## src/rtl/if_id_register.sv

```systemverilog
// IF/ID pipeline register with stall hold buffer, flush bubbles,
// a post-reset wait cycle, and saturating stall/flush event counters.
module if_id_register #(
  parameter logic [31:0] NOP   = 32'h00000000,
  parameter int unsigned CNT_W = 16
) (
  input  logic             clk,
  input  logic             rst,
  input  logic             stall,
  input  logic             flush,
  input  logic [9:0]       PC,
  input  logic [9:0]       PCPlus1,
  input  logic [31:0]      instruction,
  output logic [9:0]       ID_PC,
  output logic [9:0]       ID_PCPlus1,
  output logic [31:0]      ID_instruction,
  output logic             ID_valid,
  output logic [CNT_W-1:0] stall_count,
  output logic [CNT_W-1:0] flush_count
);

  localparam logic [CNT_W-1:0] CNT_ONE = 1;

  typedef enum logic [1:0] {WAIT, RUN, HOLD} state_t;

  state_t state, state_nxt;

  logic [9:0]       hold_pc, hold_pcp1;
  logic [31:0]      hold_instr;

  logic [9:0]       pc_nxt, pcp1_nxt;
  logic [31:0]      instr_nxt;
  logic             valid_nxt;
  logic [9:0]       hold_pc_nxt, hold_pcp1_nxt;
  logic [31:0]      hold_instr_nxt;
  logic [CNT_W-1:0] stall_cnt_nxt, flush_cnt_nxt;

  // State register; reset always returns to the memory-latency wait state.
  always_ff @(posedge clk or negedge rst) begin
    if (!rst) state <= WAIT;
    else      state <= state_nxt;
  end

  // Next-state logic: flush wins over stall and always lands in RUN.
  always_comb begin
    state_nxt = state;
    case (state)
      WAIT:    state_nxt = RUN;
      RUN:     state_nxt = (!flush && stall) ? HOLD : RUN;
      HOLD:    state_nxt = (flush || !stall) ? RUN : HOLD;
      default: state_nxt = WAIT;
    endcase
  end

  // Next values for the decode-side registers, hold buffer and counters.
  always_comb begin
    pc_nxt         = ID_PC;
    pcp1_nxt       = ID_PCPlus1;
    instr_nxt      = ID_instruction;
    valid_nxt      = ID_valid;
    hold_pc_nxt    = hold_pc;
    hold_pcp1_nxt  = hold_pcp1;
    hold_instr_nxt = hold_instr;
    stall_cnt_nxt  = stall_count;
    flush_cnt_nxt  = flush_count;
    if (state != WAIT) begin
      if (stall && (stall_count != '1)) stall_cnt_nxt = stall_count + CNT_ONE;
      if (flush && (flush_count != '1)) flush_cnt_nxt = flush_count + CNT_ONE;
      if (flush) begin
        pc_nxt    = '0;
        pcp1_nxt  = '0;
        instr_nxt = NOP;
        valid_nxt = 1'b0;
      end else if (!stall) begin
        // Leaving HOLD replays the captured fetch; live inputs are re-presented later.
        if (state == HOLD) begin
          pc_nxt    = hold_pc;
          pcp1_nxt  = hold_pcp1;
          instr_nxt = hold_instr;
        end else begin
          pc_nxt    = PC;
          pcp1_nxt  = PCPlus1;
          instr_nxt = instruction;
        end
        valid_nxt = 1'b1;
      end else if (state == RUN) begin
        hold_pc_nxt    = PC;
        hold_pcp1_nxt  = PCPlus1;
        hold_instr_nxt = instruction;
      end
    end
  end

  // Output, hold-buffer and counter registers.
  always_ff @(posedge clk or negedge rst) begin
    if (!rst) begin
      ID_PC          <= '0;
      ID_PCPlus1     <= '0;
      ID_instruction <= NOP;
      ID_valid       <= 1'b0;
      hold_pc        <= '0;
      hold_pcp1      <= '0;
      hold_instr     <= '0;
      stall_count    <= '0;
      flush_count    <= '0;
    end else begin
      ID_PC          <= pc_nxt;
      ID_PCPlus1     <= pcp1_nxt;
      ID_instruction <= instr_nxt;
      ID_valid       <= valid_nxt;
      hold_pc        <= hold_pc_nxt;
      hold_pcp1      <= hold_pcp1_nxt;
      hold_instr     <= hold_instr_nxt;
      stall_count    <= stall_cnt_nxt;
      flush_count    <= flush_cnt_nxt;
    end
  end

endmodule

```

## config.mk

```make
export PLATFORM = ihp-sg13g2
export DESIGN_NAME = if_id_register
export DESIGN_NICKNAME = d
export VERILOG_FILES = /design/src/rtl/if_id_register.sv
export SDC_FILE = /design/constraint.sdc
export NUM_CORES = 1
export LEC_CHECK = 0
export BUFFER_PORTS_ARGS = -buffer_cell sg13g2_buf_4
export CAP_MARGIN = 30
export CORE_MARGIN = 17
export CORE_UTILIZATION = 37
export DETAILED_ROUTE_END_ITERATION = 16
export PLACE_DENSITY = 0.59
export SETUP_SLACK_MARGIN = 0.3
export SLEW_MARGIN = 30
export SYNTH_ARGS = -nofsm -noshare
export SYNTH_HDL_FRONTEND = slang
export SYNTH_SLANG_ARGS = --single-unit
```

## constraint.sdc

```tcl
create_clock -name clk -period 1.55 [get_ports clk]
set_clock_uncertainty 0.05 [all_clocks]
set_input_delay 0.155 -clock clk [delete_from_list [all_inputs] [get_ports clk]]
set_output_delay 0.155 -clock clk [all_outputs]
set_load 0.1 [all_outputs]
```

---- Word-level counts from Yosys, hierarchy flattened ----
Cells that the tools add are included.
storage, ports and cells
  bits in registers ....................... 139
  bits of input ports ..................... 56
  output and inout port bits .............. 85
  word-level logic and storage cells ...... 44
operators by class
  $add $sub $neg .......................... 2
  eq/ne operators ......................... 5
  multiplexer cells ....................... 14
  bitwise logic cells ..................... 1
  reduce and logical (&&, ||, !) cells .... 12
operator list
  kind                                                                    number
  32-bit two-way mux                                                      3
  10-bit two-way mux                                                      6
  16-bit by 1-bit adder with 16-bit output (second input constant)        2
  16-bit != test (second input constant)                                  2
  2-bit case mux with 3 select lines                                      1
  2-bit AND reduction                                                     3
  2-bit two-way mux                                                       2
  4-bit AND reduction                                                     1
  1-bit logical AND                                                       3
  2-bit by 1-bit equality test with 1-bit output (second input constant)  1
  2-bit equality test (second input constant)                             1
  1-bit logical NOT                                                       2
  2-bit logical NOT                                                       1
  1-bit two-way mux                                                       2
  2-bit by 1-bit != test with 1-bit output (second input constant)        1
  2-bit nonzero test                                                      1
  1-bit logical OR                                                        1
  1-bit NOT                                                               1

---- Longest topological paths before layout ----
Gate-level depths: netlist (run 1).
  word-level depth ........................ 4
  depth in mapped cells ................... 8
  mapped depth without buffers ............ 4

---- Worst setup path after synthesis (run 1) ----
No wires, ideal clock.
  kind .................................... reg-to-reg
  from .................................... register flush_count[7]
  to ...................................... register flush_count[2]
  library setup time ...................... 0.138 ns
  data arrival time ....................... 1.328 ns
  required time ........................... 1.362 ns
  setup slack ............................. 0.034 ns
  cell stages (with the launch flop) ...... 8
  path buffers ............................ 3
  period minus slack after synthesis ...... 1.516 ns
  cells stage by stage .................... dfrbpq_1 > buf_2 > and4_1 > buf_2 > nand3_1 > buf_2 > or3_1 > a221oi_1
on the way
  word-level cells in the longest chain between the ends .. 3
RTL lines
  what                           line  RTL
  start: declaration             19    output logic [CNT_W-1:0] flush_count
  start signal: assignment       115   flush_count <= flush_cnt_nxt;
  16-bit != test                 68    if (flush && (flush_count != '1)) flush_cnt_nxt = flush_count + CNT_ONE;
  1-bit logical AND              68
  2-bit AND reduction (no line)  -
Every way passes these cells.
A chain may end at the register's enable or synchronous reset.

---- Final worst setup path (run 1) ----
  from .................................... register flush_count[1]
  to ...................................... register flush_count[9]
on the way
  word-level cells in the longest chain between the ends .. 3
RTL lines
  what
  parallel branches: the longest is 3 deep, another holds 16-bit by 1-bit adder with 16-bit output
Several ways; the timed one is not identified.

==> results.sh, run 1 <==
export IMPL_arrival_ns=1.42
export IMPL_hp_class="input pin to flop"
export IMPL_syn_nets=624
export IMPL_synth_xor_area_share_pct=0.905
export IMPL_die_h_um=208
export IMPL_design_area_um2=16200
export IMPL_drv_fanout=1
export IMPL_peakVddDrop_mv=10.3
export IMPL_powerDensity_nw_per_um2=787
export IMPL_hold_path_end="ID_instruction[4]"
export IMPL_cts_tree="built"
export IMPL_clk_pin_slew_worst_paths_ns=0.02
export IMPL_synth_cells=568
export IMPL_layout_commonest_cell="buf_4"
export IMPL_synth_simple_area_share_pct=14.8
export IMPL_nFillCells=1540
export IMPL_antenna_found_initial=0
export IMPL_cts_buffer_depth=3
export IMPL_portBuffers=140
export IMPL_pre_cts_ws_ns=0.206
export IMPL_synth_ff_type="dfrbpq_1"
export IMPL_utilization_pct=54.8
export IMPL_maxSlewViolCount=0
export IMPL_worstSetupPathType="flop to flop"
export IMPL_critPathMaxFanout=6
export IMPL_grt_pass1_wl_mm=36.9
export IMPL_overflow=0
export IMPL_setup_ws_ns=0.325
export IMPL_syn_avg_cell_area_um2=19.8
export IMPL_r2r_start="flush_count[1]"
export IMPL_seqCellArea_um2=6860
export IMPL_cts_sinks=139
export IMPL_synth_comb_area_leader="simple AND/OR/NAND/NOR gates"
export IMPL_routed_wl_metal3_mm=11.4
export IMPL_start_util_pct=38.0
export IMPL_max_freq_mhz=816
export IMPL_vias=5007
export IMPL_final_cell_mix="144 x buf_4, 109 x dfrbpq_1, 68 x buf_1"
export IMPL_rows=45
export IMPL_post_synth_main_area_contributors="dfrbpq_1 61%, mux2_1 10%, a21oi_1 5.3%"
export IMPL_hold_viol_final=0
export IMPL_root_buffer="buf_8"
export IMPL_yosys_warnings=1
export IMPL_core_area_um2=29600
export IMPL_finalSetupViolations=0
export IMPL_htreeDepth=5
export IMPL_antenna_cells=0
export IMPL_placed_cells=754
export IMPL_hold_depth=3
export IMPL_synth_ff_latch_count=139
export IMPL_violations="max-fanout violations"
export IMPL_grt_usage_pct=7.38
export IMPL_slew_headroom_pct=89.6
export IMPL_reg2reg_to="flush_count[9]"
export IMPL_clkLatencyLatePin_ns=0.38
export IMPL_routabilityCongestion=0.532
export IMPL_placed_area_um2=13600
export IMPL_wirelength_metal2_mm=12.3
export IMPL_synth_area_um2=11200
export IMPL_syn_to_final_growth_pct=44.3
export IMPL_routed_via_density=5.72
export IMPL_hp_start="flush"
export IMPL_ioPinCount=141
export IMPL_cts_buffers=49
export IMPL_multiInputGateArea_um2=4070
export IMPL_drc=0
export IMPL_synthMuxAreaShare_pct=10.0
export IMPL_status="finished with violations"
export IMPL_final_layout_size_suffix_gt1_share_pct=28.5
export IMPL_rsz0062_at_grt="true"
export IMPL_fin_crit_sh_pct=79.1
export IMPL_rrSetupSlack_ns=0.32
export IMPL_end_kind="flop"
export IMPL_firstDrtPassIters=4
export IMPL_first_global_vias=5543
export IMPL_tightest_slew_ns=0.261
export IMPL_die_width_um=208
export IMPL_dpl_hpwl_mm=18.0
export IMPL_reg2regPathDepth=5
export IMPL_routed_wl_mm=23.8
export IMPL_routedWlPerCell_um=27.2
export IMPL_nets=922
export IMPL_min_period_ns=1.23
export IMPL_power_leakage_nw=987
export IMPL_finalNonFillerCells=876
export IMPL_yosysSeqAreaShare_pct=60.6
export IMPL_final_antenna_net_count=0
export IMPL_setup_tns_ns=0
export IMPL_routed_wl_metal4_um=97
export IMPL_die_area_um2=43400
export IMPL_synth_top_area_share_pct=60.6
export IMPL_maxCapViolCount=0
export IMPL_worst_ep_required_time_ns=1.75
export IMPL_drt_iter0_markers=202
export IMPL_nWellTaps=0
export IMPL_grt_max_degree=17
export IMPL_synth_compound_area_share_pct=10.3
export IMPL_ys_types=28
export IMPL_cp_start_kind="flop"
export IMPL_synth_area_leader_cell="dfrbpq_1"
## metal layers
metal	part of all wire (%)	global-route usage (%)
Metal3	48	12.7
Metal4	0.41	0
Metal2	52	17.2
Metal5	0	0
## registers in the layout, summed over array words and instances, names as in the netlist
signal / count
hold_instr: 32
ID_PC: 10
ID_PCPlus1: 10
flush_count: 16
hold_pc: 10
stall_count: 16
ID_instruction: 32
state: 2
hold_pcp1: 10
ID_valid: 1
## where the power goes
group | switching, mW | total (mW) | internal, mW
Clock | 1.29 | 4.37 | 3.08
Sequential | 0.290 | 6.02 | 5.73
Combinational | 1.55 | 2.36 | 0.810
Total | 3.13 | 12.8 | 9.62
## logic make-up (layout without fill, tap and decap cells)
family,Yosys count,count (layout)
xor gates and xnor gates,7,7
and+or+nand+nor,191,191
DFF,139,139
muxes,62,62
buffers and inverters,43,351
AOI/OAI and AO/OA,126,126
## Yosys cell counts, types with 4 or more instances
cell      instances
a21oi_1          66
and2_1           56
and4_1            4
buf_1            17
buf_2            14
buf_4             7
dfrbpq_1        139
inv_1             5
mux2_1           62
nand2_1          66
nand2b_1          8
nand3_1          14
nand4_1          12
nor2_1           14
nor3_1            5
o21ai_1          57
xnor2_1           5
## metrics by stage
| step | hold WS, ns | power [mW] |
|---|---|---|
| floorplan | 0.202 | 7.56 |
| global placement | 0.225 | 8.29 |
| detailed placement | 0.229 | 8.33 |
| CTS | 0.0307 | 12.8 |
| global route | 0.0480 | 13.2 |
| finish | 0.0406 | 12.8 |
## what timing repair did
action	4_1_cts	5_1_grt
cloned	0	0
resized for setup	3	13
endpoints found under the hold margin	105	0
setup endpoints to repair	25	81
setup buffers	2	5
pin swaps	1	5
hold buffers	54	0
## final cells by class
class                           count  area share (%)
Inverter                            5           0.168
Multi-Input combinational cell    386            25.1
Clock inverter                     11           0.369
Sequential cell                   139            42.3
Clock buffer                       50            9.32
Timing Repair Buffer              285            22.7
## worst max-delay path by stage
stage                   startpoint            endpoint  slack, ns  cells after the start
CTS                       state[0]  ID_instruction[22]       0.31                      6
floorplan           flush_count[7]      flush_count[2]       0.23                      7
global route        flush_count[1]      flush_count[9]       0.27                      5
global placement          state[1]  ID_instruction[26]       0.24                      6
detailed placement        state[1]  ID_instruction[26]       0.21                      6
finish              flush_count[1]      flush_count[9]       0.32                      5
## worst max-delay path, stage by stage, from the launching register on
cell and delay, ns:
dfrbpq_2 0.22, nand4_1 0.21, nor3_2 0.23, buf_2 0.15, nand3_1 0.11, mux2_1 0.15
(Power assumes the default switching activity.)
==> run 2: changes to the inputs <==
Settings changed: ABC_AREA from default to 1, PLACE_DENSITY 0.59 to 0.6.
Clock period 1.55 ns to 1 ns, I/O delays scaled along.
==> run 2 against run 1 <==
Compared with the run above:
- the flow finishes with violations (max-fanout violations, negative setup slack)
- global-route usage grew 1.6 points
- die area grew 4.6%
- power grew 150%
- utilization grew 22 points
- count of clock-buffer cells in the layout grew 2
- critical path depth grew 9
- area after synthesis grew 5.5%
- fmax shrank 30%
- cell count grew 39%
- setup slack lost 1.1 ns
- critical path type unchanged
- largest cell class is now non-clock buffers
- largest power group is now combinational logic
==> results.sh, run 2 <==
export IMPL_antenna_found_initial=0
export IMPL_use_metal3_pct=13.6
export IMPL_cp_slowest_cell="dfrbpq_2"
export IMPL_cts_sinks=139
export IMPL_synth_comb_area_leader="simple AND/OR/NAND/NOR gates"
export IMPL_final_cell_mix="141 x buf_16, 122 x buf_1, 112 x o21ai_1"
export IMPL_total_power_mw=31.4
export IMPL_rows=46
export IMPL_min_period_ns=1.76
export IMPL_hold_viol_final=0
export IMPL_slew_headroom_pct=89.6
export IMPL_routed_via_density=5.41
export IMPL_finalSetupViolations=67
export IMPL_max_freq_mhz=568
export IMPL_die_width_um=213
export IMPL_cts_buffers=49
export IMPL_crit_family="simple AND/OR/NAND/NOR gates"
export IMPL_synthMuxAreaShare_pct=0
export IMPL_syn_to_final_growth_pct=102
export IMPL_design_area_um2=24000
export IMPL_antenna_cells=0
export IMPL_powerDensity_nw_per_um2=1310
export IMPL_arrival_ns=1.96
export IMPL_hold_buffers=54
export IMPL_cts_buffer_depth=3
export IMPL_cts_tree="built"
export IMPL_end_kind="flop"
export IMPL_overflow=0
export IMPL_placed_area_um2=15300
export IMPL_cp_start_kind="flop"
export IMPL_fin_crit_sh_pct=176
export IMPL_die_area_um2=45400
export IMPL_synth_area_um2=11800
export IMPL_drc=0
export IMPL_synth_top_area_share_pct=57.5
export IMPL_nets=1262
export IMPL_core_area_um2=31000
export IMPL_drt_iter0_markers=261
export IMPL_violations="max-fanout violations, negative setup slack"
export IMPL_yosysMostFrequentCell="dfrbpq_1"
export IMPL_final_layout_size_suffix_gt1_share_pct=51.2
export IMPL_dpl_hpwl_mm=18.5
export IMPL_worst_ep_required_time_ns=1.20
export IMPL_top_usage_layer="Metal2"
export IMPL_cp_cell_sequence="nand2_2 -> nor3_2 -> nand4_1 -> buf_1 -> buf_1 -> buf_1 -> buf_1 -> buf_1 -> buf_1 -> buf_2 -> o21ai_1 -> nor2b_1 -> nand3_1 -> nand2_2"
export IMPL_start_util_pct=38.2
export IMPL_synth_compound_area_share_pct=13.0
export IMPL_peakVddDrop_mv=18.9
export IMPL_maxCapViolCount=0
export IMPL_tightest_slew_ns=0.261
export IMPL_yosys_top_cells_count="139 x dfrbpq_1, 135 x nand2_1, 112 x o21ai_1"
export IMPL_drv_fanout=1
export IMPL_synth_ff_latch_count=139
export IMPL_syn_avg_cell_area_um2=15.9
export IMPL_synth_ff_type="dfrbpq_1"
export IMPL_slowest_delay_ns=0.20
export IMPL_firstDrtPassIters=4
export IMPL_grt_usage_pct=8.99
export IMPL_rsz0062_at_grt="true"
export IMPL_clk_pin_slew_worst_paths_ns=0.03
export IMPL_grtUsagemetal4_pct=0.0486
export IMPL_syn_nets=802
export IMPL_utilization_pct=77.2
export IMPL_critPathBufInv=7
export IMPL_power_leakage_nw=822
export IMPL_die_h_um=213
export IMPL_synth_area_leader_cell="dfrbpq_1"
export IMPL_layout_commonest_cell="buf_16"
export IMPL_final_antenna_net_count=0
export IMPL_clkLatencyLatePin_ns=0.37
export IMPL_portBuffers=140
export IMPL_hp_class="input pin to async pin"
export IMPL_routabilityCongestion=0.511
export IMPL_grt_pass1_wl_mm=47.4
export IMPL_whs_ns=0.00666
export IMPL_seqCellArea_um2=6970
export IMPL_critPathMaxFanout=2
export IMPL_routedWlPerCell_um=26.9
export IMPL_setup_ws_ns=-0.762
export IMPL_synth_cells=746
export IMPL_routed_wl_mm=32.8
export IMPL_root_buffer="buf_8"
export IMPL_nFillCells=1068
export IMPL_worstSetupPathType="flop to flop"
export IMPL_status="finished with violations"
export IMPL_vias=6595
export IMPL_post_synth_main_area_contributors="dfrbpq_1 57%, o21ai_1 8.6%, nand2_1 8.3%"
export IMPL_yosysSeqAreaShare_pct=57.5
export IMPL_use_metal2_pct=23.4
export IMPL_grt_max_degree=17
export IMPL_reg_top3="ID_instruction: 32 flops, hold_instr: 32 flops"
export IMPL_htreeDepth=5
export IMPL_first_global_vias=6913
export IMPL_synth_xor_area_share_pct=1.71
export IMPL_multiInputGateArea_um2=4840
export IMPL_ys_types=17
export IMPL_maxSlewViolCount=0
export IMPL_nWellTaps=0
export IMPL_synth_simple_area_share_pct=21.0
export IMPL_cp_common_cell="buf_1"
export IMPL_yosys_warnings=1
export IMPL_ioPinCount=141
==> run 2: changes by cell type after synthesis, moves of 10 or more <==
cell	previous run	this run
mux2_1	62	0
nand3_1	14	34
nand4_1	12	2
o21ai_1	57	112
inv_1	5	77
buf_2	14	0
nand2_1	66	135
nor2_1	14	69
buf_1	17	37
nand2_2	0	44
and2_1	56	0
==> run 2: worst paths after layout <==
kind                                        end  cells after the start           start  slack, ns
worst max-delay path             flush_count[8]                     14  flush_count[1]      -0.76
worst min-delay path             hold_instr[20]                      2             rst      0.007
worst max register to register   flush_count[8]                     14  flush_count[1]      -0.76
worst min register to register   hold_instr[23]                      2  hold_instr[23]       0.24
max in group asynchronous            hold_pc[5]                      3             rst       0.49
min in group clk                flush_count[15]                      4           flush       0.01
==> run 2: area by class of cell <==
cell class                 count  area share [%]
timing repair buffer         452            42.2
sequential                   139            29.1
multi-input combinational    485            20.2
clock inverter                11           0.250
inverter                      79            1.93
clock buffer                  52            6.36
==> run 2: what timing repair did <==
item                                    in CTS  in global routing
gates resized for setup                    493                118
endpoints found under the hold margin      107                  1
pin swaps                                   22                 51
endpoints found under the setup margin     224                224
setup buffers                               62                 42
==> run 2: where the power goes <==
group / internal, mW / switching (mW)
clock: 4.80 / 2.12
sequential: 10.3 / 0.958
combinational: 6.86 / 6.38
==> run 2: logic make-up after synthesis <==
| family | Yosys count |
|---|---|
| buffers and inverters | 122 |
| DFF | 139 |
| xor gates and xnor gates | 14 |
| and+or+nand+nor | 301 |
| AOI/OAI and AO/OA | 170 |
==> run 2: routing by layer <==
layer	wire length, µm	share of wire, %
Metal5	0	0
Metal4	574	1.7
Metal3	12800	39
Metal2	19400	59
==> run 2: stage by stage <==
stage | setup slack [ns] | instances | setup TNS, ns
6_report | -0.762 | 1218 | -20.34
5_1_grt | -0.821 | 1218 | -28.41
4_1_cts | -0.489 | 1176 | -14.83
3_5_place_dp | -0.515 | 997 | -15.59
3_3_place_gp | -0.467 | 997 | -13.50
2_1_floorplan | -0.869 | 746 | -26.55
